==> src/rtl/video_timing_gen.sv <==
// video_timing_gen: parametrised raster timing generator.
//   Walks a (x, y) raster of H_TOTAL x V_TOTAL pixel positions, one step per
//   clk_pix edge with ce=1, and produces registered sync / enable / marker
//   outputs for the current position. A second counter pair runs LEAD steps
//   ahead so the framebuffer fetch path can issue reads early.
// Ports:
//   clk_pix, resetn (async, active-low), ce (pixel step enable)
//   x, y           current raster position
//   hsync, vsync   syncs, asserted level HS_POL / VS_POL
//   de             inside the active window
//   hblank, vblank outside the active columns / lines
//   line_start     x==0;  frame_start  x==0 and y==0
//   fetch_x/y/de   position and data-enable LEAD steps ahead
module video_timing_gen #(
  parameter int H_ACTIVE = 640,
  parameter int H_FRONT  = 16,
  parameter int H_SYNC   = 64,
  parameter int H_BACK   = 80,
  parameter int V_ACTIVE = 480,
  parameter int V_FRONT  = 3,
  parameter int V_SYNC   = 4,
  parameter int V_BACK   = 13,
  parameter bit HS_POL   = 1'b0,
  parameter bit VS_POL   = 1'b0,
  parameter int CW       = 10,
  parameter int LEAD     = 4
) (
  input  logic          clk_pix,
  input  logic          resetn,
  input  logic          ce,
  output logic [CW-1:0] x,
  output logic [CW-1:0] y,
  output logic          hsync,
  output logic          vsync,
  output logic          de,
  output logic          hblank,
  output logic          vblank,
  output logic          line_start,
  output logic          frame_start,
  output logic [CW-1:0] fetch_x,
  output logic [CW-1:0] fetch_y,
  output logic          fetch_de
);

  localparam int H_TOTAL  = H_ACTIVE + H_FRONT + H_SYNC + H_BACK;
  localparam int V_TOTAL  = V_ACTIVE + V_FRONT + V_SYNC + V_BACK;
  localparam int HS_START = H_ACTIVE + H_FRONT;
  localparam int HS_END   = HS_START + H_SYNC;
  localparam int VS_START = V_ACTIVE + V_FRONT;
  localparam int VS_END   = VS_START + V_SYNC;

  localparam logic [CW-1:0] H_LAST = CW'(H_TOTAL - 1);
  localparam logic [CW-1:0] V_LAST = CW'(V_TOTAL - 1);
  localparam logic          FDE0   = (LEAD < H_ACTIVE);

  generate
    if (H_TOTAL > (1 << CW) || V_TOTAL > (1 << CW)) begin : g_bad_cw
      $error("video_timing_gen: raster totals do not fit in CW bits");
    end
    if (LEAD < 0 || LEAD >= H_TOTAL) begin : g_bad_lead
      $error("video_timing_gen: LEAD must satisfy 0 <= LEAD < H_TOTAL");
    end
  endgenerate

  // Range test done in int so an end bound of exactly 2^CW is not truncated.
  function automatic logic in_win(input logic [CW-1:0] v, input int lo, input int hi);
    return (int'(v) >= lo) && (int'(v) < hi);
  endfunction

  logic [CW-1:0] nx, ny, nfx, nfy;

  // Next positions for both counter pairs; flags are derived from these so
  // the registered flags line up with the registered coordinates.
  always_comb begin
    nx  = x + CW'(1);
    ny  = y;
    nfx = fetch_x + CW'(1);
    nfy = fetch_y;
    if (x == H_LAST) begin
      nx = '0;
      ny = (y == V_LAST) ? '0 : y + CW'(1);
    end
    if (fetch_x == H_LAST) begin
      nfx = '0;
      nfy = (fetch_y == V_LAST) ? '0 : fetch_y + CW'(1);
    end
  end

  always_ff @(posedge clk_pix or negedge resetn) begin
    if (!resetn) begin
      x           <= '0;
      y           <= '0;
      hsync       <= ~HS_POL;
      vsync       <= ~VS_POL;
      de          <= 1'b1;
      hblank      <= 1'b0;
      vblank      <= 1'b0;
      line_start  <= 1'b1;
      frame_start <= 1'b1;
      fetch_x     <= CW'(LEAD);
      fetch_y     <= '0;
      fetch_de    <= FDE0;
    end else if (ce) begin
      x           <= nx;
      y           <= ny;
      hsync       <= in_win(nx, HS_START, HS_END) ? HS_POL : ~HS_POL;
      // ny only moves on the x wrap, so vsync switches on entry to x==0.
      vsync       <= in_win(ny, VS_START, VS_END) ? VS_POL : ~VS_POL;
      de          <= in_win(nx, 0, H_ACTIVE) && in_win(ny, 0, V_ACTIVE);
      hblank      <= !in_win(nx, 0, H_ACTIVE);
      vblank      <= !in_win(ny, 0, V_ACTIVE);
      line_start  <= (nx == '0);
      frame_start <= (nx == '0) && (ny == '0);
      fetch_x     <= nfx;
      fetch_y     <= nfy;
      fetch_de    <= in_win(nfx, 0, H_ACTIVE) && in_win(nfy, 0, V_ACTIVE);
    end
  end

endmodule

==> config.mk <==
export PLATFORM = ihp-sg13g2
export DESIGN_NAME = video_timing_gen
export DESIGN_NICKNAME = d
export VERILOG_FILES = /design/src/rtl/video_timing_gen.sv
export SDC_FILE = /design/constraint.sdc
export NUM_CORES = 1
export LEC_CHECK = 0
export ABC_CLOCK_PERIOD_IN_PS = 1800
export BUFFER_PORTS_ARGS = -buffer_cell sg13g2_buf_2
export CORE_ASPECT_RATIO = 1.1
export CORE_MARGIN = 24
export CORE_UTILIZATION = 30
export CTS_CLUSTER_DIAMETER = 60
export DETAILED_ROUTE_END_ITERATION = 8
export GPL_TIMING_DRIVEN = 0
export HOLD_SLACK_MARGIN = 0.1
export PLACE_DENSITY = 0.45
export SYNTH_ARGS = -nofsm -noshare
export SYNTH_HDL_FRONTEND = slang
export SYNTH_SLANG_ARGS = --single-unit
==> constraint.sdc <==
create_clock -name clk_pix -period 1.8 [get_ports clk_pix]
set_input_delay 0.09 -clock clk_pix [delete_from_list [all_inputs] [get_ports clk_pix]]
set_output_delay 0.09 -clock clk_pix [all_outputs]
set_load 0.01 [all_outputs]
======== Yosys cells after proc, flatten, opt, wreduce, memory -nomap -nowiden ========
Index checks and enable logic that the tools add are counted.
operators by class
  reductions and logical operators ........ 9
  $add $sub $neg .......................... 4
  $lt $le $gt $ge ......................... 8
  eq/ne operators ......................... 4
  mux-type cells .......................... 8
operators with widths
  operator               count
  $mux 10                6
  $add 10x1->10 const B  4
  $lt 10x10->1 const B   3
  $lt 10x9->1 const B    3
  $eq 10x10->1 const B   2
  $eq 10x9->1 const B    2
  $logic_not 10->1       2
  $ge 10x10->1 const B   1
  $ge 10x9->1 const B    1
  $logic_and 1x1->1      5
  $logic_not 1->1        2
  $mux 1                 2
storage, ports and cells
  flip-flop bits (word level) ............. 48

======== Longest topological paths before layout ========
Gate-level depths: netlist of the first run.
  word-level depth ........................ 6
  depth in mapped cells ................... 9
  mapped depth without buffers ............ 6

======== Least setup slack after synthesis of the first run ========
No wires, ideal clock.
  path kind ............................... flip-flop to flip-flop
  start point ............................. register x[0]
  end point ............................... register vsync
  stages on the path, launching flop included .. 8
  data arrival time ....................... 1.347 ns
  slack ................................... 0.336 ns
  buffers on the path ..................... 1
  library setup time ...................... 0.117 ns
  required time ........................... 1.683 ns
  path through ............................ dfrbpq_1 nand4_1 nor4_2 buf_8 nand4_1 a221oi_1 and3_1 a21o_1
on the way
  longest elaborated chain between the ends .. 5
  elaborated cells on any way between the ends .. 6
  classes of those cells .................. order compare: 2; eq/ne: 1; mux: 2; reduce/logical: 1
ends and longest elaborated chain
  what                                               RTL line  text
  start, declared                                    31        output logic [CW-1:0] x,
  start signal, assigned                             104       x <= nx;
  $eq 10x10->1 *                                     79        if (x == H_LAST) begin
  $mux 10 *                                          79
  $ge 10x9->1 / $lt 10x9->1 (equally long branches)  67        return (int'(v) >= lo) && (int'(v) < hi);
  $logic_and 1x1->1 *                                67
  $mux 1 *                                           108       vsync <= in_win(ny, VS_START, VS_END) ? VS_POL : ~VS_POL;
  end signal, assigned                               94        vsync <= ~VS_POL;
  end signal, assigned                               108
  end, declared                                      34        output logic vsync,
Mark *: on every way between the ends. The rest lies on a longest branch, timed or not.
A chain may end at the register's enable or synchronous reset.

======== Final worst setup path of the first run ========
  start point ............................. register x[7]
  end point ............................... register vsync
Same word-level chain as after synthesis.

==> out/qor.yml, run 1 <==
dp_hpwl_um: 8570
ioPinCount: 51
rows: 34
ys_seq_elements: 48
status: "finished, final reports clean"
drive_gt1_frac: 0.197
grt_pass1_vias: 2443
antenna_found_initial: 0
hold_viol_final: 0
post-route-period-util: 0.916
switchingPower_w: 0.000626
hp-class: "input pin to flop"
grt-ovfl-total: 0
cts_buffers: 9
wl_metal4_um: 122
antenna_cells: 0
drt_pass1_iterations: 4
critPathArrivalTime_ns: 1.77
cp_common_cell: "buf_8"
tightest_slew_ns: 0.350
r2r_slack_ns: 0.15
avgSynthCellArea_um2: 16.3
drv_fanout: 0
switching_share: 0.231
start_kind: "flop"
end_kind: "flop"
clk_latency_ns: 0.24
worstPathCellList: "buf_8 > buf_8 > or2_1 > buf_8 > nor4_2 > buf_8 > buf_8 > nand4_1 > a221oi_1 > and3_1 > a21o_1"
cts.root.buffer_cell: "buf_4"
synth.most_common_cell: "dfrbpq_1"
slowest_delay_ns: 0.23
nets: 386
cellPowerDensity_nw_per_um2: 478
syn_inst: 298
path_max_fanout: 8
leakage_nw: 636
skew_ns: 0.00914
slowest_stage: "a221oi_1"
wl_um: 11000
synth_top_cell_by_area: "dfrbpq_1"
cts_tree: "done"
postPlaceCellArea_um2: 5420
synth_top_area_frac: 0.485
via_per_inst: 6.08
synth_area_um2: 4850
worst-path-buf-inv: 5
slew_headroom: 0.860
detail_route.wl_per_cell_um: 29.0
syn_to_final_growth_pct: 16.8
die_x_um: 169
setup_viol: 0
taps: 0
die-area_um2: 30700
fmax_ghz: 0.607
initial_core_util: 0.312
grt_max_degree: 9
synth_warnings: 1
die_h_um: 181
irDropWorstVdd_mv: 4.38
drtIter0Drc: 137
synth_common_cells: "dfrbpq_1 (48), nand2_1 (32), o21ai_1 (26), nand3_1 (23), xnor2_1 (21)"
grt_pass1_wl_um: 17000
final_area_um2: 5660
whs_ns: 0.132
cts.path.max_buffers: 2
p_clk_frac: 0.157
metal3_length_um: 4970
synth_ff_type: "dfrbpq_1"
p_int_w: 0.00208
top_layer_used: "Metal4"
postSynthNetCount: 301
cts_num_sinks: 48
min_period_ns: 1.65
crit_type: "flop to flop"
place.gp.congestion: 0.504
yosysUniqueCellTypes: 34
io_buffer_count: 50
required_ns: 1.92
crit_family: "simple AND/OR/NAND/NOR gates"
num_vias: 2316
ys_seq_area_frac: 0.485
cts_max_level: 3
path_clk_slew_ns: 0.05
wl_metal2_um: 5950
synth_area_leaders: "dfrbpq_1 (49%), xnor2_1 (6.3%), o21ai_1 (4.9%)"
max-cap-violations: 0
slew_violations: 0
drc_errors: 0
ant_nets: 0
core_area_um2: 15500
grtUsageTotal: 0.0495
seq_power_share: 0.662
comb_power_share: 0.181
==> metrics by stage <==
step | power (W) | setup WS (ns) | cells | TNS [ns] | utilization
2_1_floorplan | 0.00205 | 0.336 | 298 | 0 | -
3_3_place_gp | 0.00228 | 0.0653 | 348 | 0 | 0.341
3_5_place_dp | 0.00230 | -0.180 | 365 | -0.564 | 0.349
4_1_cts | 0.00273 | -0.00827 | 375 | -0.00827 | 0.358
5_1_grt | 0.00286 | -0.000222 | 381 | -0.000222 | 0.364
6_report | 0.00271 | 0.152 | 381 | 0 | 0.364
==> kinds of logic after synthesis <==
| logic type | after synthesis | synth area share |
|---|---|---|
| flops | 48 | 0.485 |
| buf+inv | 33 | 0.0505 |
| compound gates | 55 | 0.113 |
| simple gates | 131 | 0.257 |
| mux | 1 | 0.00412 |
| xor+xnor | 30 | 0.0899 |
==> placed cells by master (no fill, tap or decap), types with 2 or more instances in the layout <==
cell type,netlist,final
a21o_1,5,5
a21oi_1,14,13
a221oi_1,4,4
a22oi_1,6,6
and2_1,7,7
and3_1,4,4
and4_1,7,7
buf_1,9,29
buf_2,1,52
buf_4,1,10
buf_8,2,5
dfrbpq_1,48,47
inv_1,20,20
nand2_1,32,32
nand2b_1,2,2
nand3_1,23,23
nand3b_1,3,3
nand4_1,7,7
nor2_1,16,16
nor3_1,8,8
nor4_1,6,6
o21ai_1,26,26
or2_1,5,5
or3_1,4,4
xnor2_1,21,21
xor2_1,9,9
==> tightest hold or removal path: stages <==
cell and delay (ns):
buf_2 0.08, nand4_1 0.08, a21oi_1 0.08
==> area by class of cell <==
cell class / instances / area (um2)
buffer: 13 / 145
clock buffer: 9 / 131
fill: 1035 / 9880
inverter: 20 / 109
multi-input combinational: 217 / 2260
sequential: 48 / 2350
timing repair buffer: 74 / 670
==> sequential cells by signal, summed over array words and instances, names as in the netlist <==
register / count
hblank: 1
y: 10
x: 10
vsync: 1
fetch_y: 10
de: 1
fetch_de: 1
hsync: 1
frame_start: 1
vblank: 1
line_start: 1
fetch_x: 10
==> layer usage <==
metal / GRT usage / vias to the layer above
Metal4: 0.00101 / 0
Metal3: 0.0786 / 23
Metal5: 0 / -
Metal1: - / 1247
Metal2: 0.123 / 1046
==> final timing paths <==
| check | from | end | cells after the start |
|---|---|---|---|
| min reg2reg | fetch_x[4]$_DFFE_PN0P_ | fetch_x[4]$_DFFE_PN0P_ | 1 |
| max in group asynchronous | resetn | y[6]$_DFFE_PN0P_ | 3 |
| max | x[7]$_DFFE_PN0P_ | vsync$_DFFE_PN1P_ | 11 |
| max reg2reg | x[7]$_DFFE_PN0P_ | vsync$_DFFE_PN1P_ | 11 |
| min in group asynchronous | resetn | y[9]$_DFFE_PN0P_ | 2 |
| min | ce | fetch_y[6]$_DFFE_PN0P_ | 3 |
==> power groups by stage <==
| stage | clock [W] | sequential (W) | combinational (W) |
|---|---|---|---|
| 6_report | 0.000426 | 0.00179 | 0.000489 |
| 4_1_cts | 0.000451 | 0.00180 | 0.000483 |
| 3_3_place_gp | 0 | 0.00181 | 0.000467 |
| 5_1_grt | 0.000489 | 0.00182 | 0.000546 |
| 3_5_place_dp | 0 | 0.00181 | 0.000482 |
| 2_1_floorplan | 0 | 0.00181 | 0.000239 |
==> repair_timing <==
item,4_1_cts,5_1_grt
pin swaps,1,6
setup endpoints to repair,5,4
resized for setup,1,8
setup buffers,1,6
hold buffers,0,0
Note: power is estimated with default switching activity, not from simulation.
==> run 2, diff against run 1 <==
- BUFFER_PORTS_ARGS: -buffer_cell sg13g2_buf_2 -> -buffer_cell sg13g2_buf_4
==> run 2 against run 1 <==
  * Setup slack lost 0.0028 ns
  * Count of clock-buffer cells in the layout is the same
  * Total power grew 3.1%
  * Highest routed layer unchanged
==> out/qor.yml, run 2 (synthesis gave the netlist of run 1 again) <==
status: "finished, final reports clean"
r2r-end: "frame_start$_DFFE_PN1P_"
io_buffer_count: 50
required_ns: 1.91
ioPinCount: 51
setup_viol: 0
cts.path.max_buffers: 2
num_vias: 2421
grtUsageTotal: 0.0510
cellPowerDensity_nw_per_um2: 464
grt-ovfl-total: 0
critPathArrivalTime_ns: 1.76
p_total_w: 0.00279
place.gp.congestion: 0.503
final_common_cell: "buf_4"
grt_max_degree: 9
slew_violations: 0
fmax_ghz: 0.606
wl_um: 11200
slew_headroom: 0.849
taps: 0
leakage_nw: 623
irDropWorstVdd_mv: 4.96
detail_route.wl_per_cell_um: 28.8
clk_latency_ns: 0.23
max-cap-violations: 0
final_cell_mix: "buf_4 (59), dfrbpq_1 (47), buf_1 (38)"
drc_errors: 0
initial_core_util: 0.312
tightest_slew_ns: 0.379
antenna_found_initial: 0
cts_num_sinks: 48
crit_type: "flop to flop"
drive_gt1_frac: 0.190
cts.root.buffer_cell: "buf_4"
core_area_um2: 15500
cp-endpoint: "frame_start$_DFFE_PN1P_"
ant_nets: 0
hold_viol_final: 0
fin_setup_tns_ns: 0
drt_pass1_iterations: 4
antenna_cells: 0
die_x_um: 169
path_max_fanout: 8
cts_tree: "done"
hp-class: "input pin to asynchronous set/reset pin"
end_kind: "flop"
r2r_slack_ns: 0.15
start_kind: "flop"
cts_max_level: 3
grt_pass1_vias: 2537
r2r-start: "x[7]$_DFFE_PN0P_"
drv_fanout: 0
die_h_um: 181
rows: 34
min_period_ns: 1.65
grt_setup_unrepaired: "no"
post-route-period-util: 0.917
nets: 395
path_clk_slew_ns: 0.05
critPathLaunch: "x[7]$_DFFE_PN0P_"
r2r.worst_path.cells: 12
syn_to_final_growth_pct: 24.0
dp_hpwl_um: 8660
via_per_inst: 6.21
skew_ns: 0.00759
drtIter0Drc: 145
die-area_um2: 30700
cts_buffers: 9
grt_pass1_wl_um: 17600
## run 2: changes by cell type in the layout (fill, tap and decap cells not counted), sizes merged
cell,previous run,this run
buf,96,104
dlygate4sd3,0,1
## run 2: critical path, stage by stage (launching register included)
cell and delay [ns]:
dfrbpq_2 0.21, buf_8 0.09, or2_1 0.11, buf_8 0.08
nor4_2 0.18, buf_1 0.12, buf_1 0.07, buf_1 0.10
and4_1 0.18, buf_1 0.08, nor2_1 0.03, a221oi_1 0.18
a22oi_1 0.08
## run 2: layout make-up
class | count | area (um2)
timing repair buffer | 84 | 1040
fill | 1010 | 9540
sequential | 48 | 2350
multi-input combinational | 217 | 2260
buffer | 12 | 123
clock buffer | 9 | 131
inverter | 20 | 109
## run 2: power by group
| group | total, W | internal [W] | switching [W] |
|---|---|---|---|
| clock | 0.000427 | 0.000184 | 0.000242 |
| sequential | 0.00180 | 0.00165 | 0.000148 |
| combinational | 0.000568 | 0.000322 | 0.000246 |
## run 2: how the worst min path moves through the flow
stage	from	to
after floorplan	resetn	de$_DFFE_PN1P_
final	resetn	y[9]$_DFFE_PN0P_
after detailed placement	vblank$_DFFE_PN0P_	vblank$_DFFE_PN0P_
after global routing	resetn	y[9]$_DFFE_PN0P_
after CTS	resetn	y[9]$_DFFE_PN0P_
after global placement	hblank$_DFFE_PN0P_	hblank$_DFFE_PN0P_
## run 2: layer usage
| layer | routed length, um | global-route usage | vias to the layer above |
|---|---|---|---|
| Metal1 | - | - | 1274 |
| Metal2 | 5870 | 0.122 | 1108 |
| Metal3 | 5130 | 0.0839 | 39 |
| Metal4 | 242 | 0.00173 | 0 |
| Metal5 | 0 | 0 | - |
## run 2: repair_timing
action | CTS | global route
setup endpoints to repair | 5 | 4
hold buffers | 1 | 0
hold endpoints to repair | 1 | 0
cloned | 0 | 0
setup buffers | 12 | 7
resized for setup | 3 | 8
pin swaps | 6 | 6
## run 2: per-stage QoR
step            util  instances  worst slack [ns]  area [um2]  hold WS, ns
2_1_floorplan      -        298             0.336        4850        0.187
3_3_place_gp   0.358        348            0.0284        5570        0.289
3_5_place_dp   0.366        364            -0.197        5690        0.292
4_1_cts        0.382        386           0.00993        5930        0.273
5_1_grt        0.387        390            0.0316        6010        0.273
6_report       0.387        390             0.149        6010        0.279
==> run 3, diff against run 2 <==
- CORE_ASPECT_RATIO: 1.1 -> 2
==> run 3 against run 2 <==
  * Sequential share of layout area fell by 0.20 points
  * Global-route usage rose by 0.18 points
  * Non-clock buffer count fell by 6
  * Largest power group unchanged
  * Wire length rose by 5.5%
  * Setup slack got worse by 0.040 ns
  * Sequential power barely moved
  * First-iteration DRC count rose by 35%
  * Die area rose by 2.4%
  * Critical path depth did not move
  * Clock power rose by 48%
  * Clock skew fell by 0.0054 ns
==> out/qor.yml, run 3 (synthesis gave the netlist of run 1 again) <==
status: "finished, final reports clean"
cts.path.max_buffers: 2
num_vias: 2458
drive_gt1_frac: 0.198
skew_ns: 0.00221
cts_max_level: 3
setup_ws_ns: 0.109
initial_core_util: 0.311
cts_buffers: 9
io_buffer_count: 50
max-cap-violations: 0
grt_pass1_vias: 2414
min_period_ns: 1.69
nets: 389
drt_pass1_iterations: 4
place_inst: 364
postPlaceCellArea_um2: 5690
drc_errors: 0
p_total_w: 0.00301
fmax_ghz: 0.591
cts_hold_buf: 0
hp-start: "ce"
ant_nets: 0
wl_um: 11900
grt-ovfl-total: 0
final_common_cell: "buf_4"
antenna_found_initial: 0
die-area_um2: 31400
n_fill_cell: 1034
clk_latency_ns: 0.18
grt_setup_unrepaired: "no"
irDropWorstVdd_mv: 3.30
leakage_nw: 625
ioPinCount: 51
drv_fanout: 0
cts_tree: "done"
die_h_um: 228
setup_viol: 0
grtUsageTotal: 0.0529
cellPowerDensity_nw_per_um2: 498
antenna_cells: 0
final_area_um2: 6040
path_clk_slew_ns: 0.03
crit_type: "flop to flop"
final_cell_mix: "buf_4 (51), dfrbpq_1 (47), nand2_1 (32)"
slew_violations: 0
cts.root.buffer_cell: "buf_8"
grt_pass1_wl_um: 17700
critPathLaunch: "x[7]$_DFFE_PN0P_"
post-route-period-util: 0.940
hold_viol_final: 0
dp_slack_ns: -0.319
slew_headroom: 0.831
drtIter0Drc: 196
core_area_um2: 15600
syn_to_final_growth_pct: 24.6
r2r.worst_path.cells: 12
critPathArrivalTime_ns: 1.75
die_x_um: 138
via_per_inst: 6.40
grt_max_degree: 9
hp-class: "input pin to flop"
dp_hpwl_um: 9520
taps: 0
hold_depth: 3
tightest_slew_ns: 0.423
fin_cells: 384
r2r-start: "x[7]$_DFFE_PN0P_"
place.gp.congestion: 0.499
whs_ns: 0.170
required_ns: 1.86
path_max_fanout: 8
end_kind: "flop"
detail_route.wl_per_cell_um: 30.9
rows: 46
cts_num_sinks: 48
start_kind: "flop"
-- run 3: cell types whose count changed in the layout (fill, tap and decap cells not counted) --
cell | previous run | this run
buf_1 | 38 | 31
buf_16 | 1 | 0
buf_4 | 59 | 51
buf_8 | 3 | 14
dlygate4sd3_1 | 1 | 0
-- run 3: area by class of cell --
type	instances	area [um2]	share of cell area
Sequential cell	48	2350	0.390
Multi-Input combinational cell	217	2260	0.373
Timing Repair Buffer	77	965	0.160
Clock buffer	9	212	0.0351
Buffer	13	145	0.0240
Inverter	20	109	0.0180
-- run 3: power breakdown --
part / switching [W] / internal, W / total (W)
clock network: 0.000264 / 0.000367 / 0.000632
logic: 0.000245 / 0.000316 / 0.000561
registers: 0.000161 / 0.00165 / 0.00182
-- run 3: stage by stage --
stage	TNS, ns	utilization
after floorplan	0	-
after global placement	-0.236	0.357
after detailed placement	-1.11	0.364
after CTS	0	0.382
after global routing	0	0.387
final	0	0.387
-- run 3: what timing repair did --
action	4_1_cts	5_1_grt
pin swaps	3	6
setup buffers	6	6
setup endpoints to repair	6	7
gates resized for setup	4	5
-- run 3: critical path: stages (launching register included) --
cell      delay, ns
dfrbpq_2       0.19
buf_8          0.08
buf_8          0.08
or2_1          0.12
buf_8          0.09
nor4_2         0.18
buf_8          0.12
buf_8          0.08
nand4_1        0.13
a221oi_1       0.17
buf_2          0.13
and3_1         0.13
a21o_1         0.10
-- run 3: worst paths after layout --
path                                               end  slack (ns)
worst max-delay path                 vsync$_DFFE_PN1P_        0.11
worst min-delay path            fetch_y[6]$_DFFE_PN0P_        0.17
worst max register to register       vsync$_DFFE_PN1P_        0.11
worst min register to register      hblank$_DFFE_PN0P_        0.29
max in group asynchronous             y[6]$_DFFE_PN0P_        1.15
min in group asynchronous             y[4]$_DFFE_PN0P_        0.30
-- run 3: per-layer routing --
layer / global-route usage / wire [um] / vias up
Metal1: - / - / 1257
Metal2: 0.148 / 6800 / 1142
Metal3: 0.0722 / 4720 / 56
Metal4: 0.00103 / 335 / 3
Metal5: 0 / 7 / -
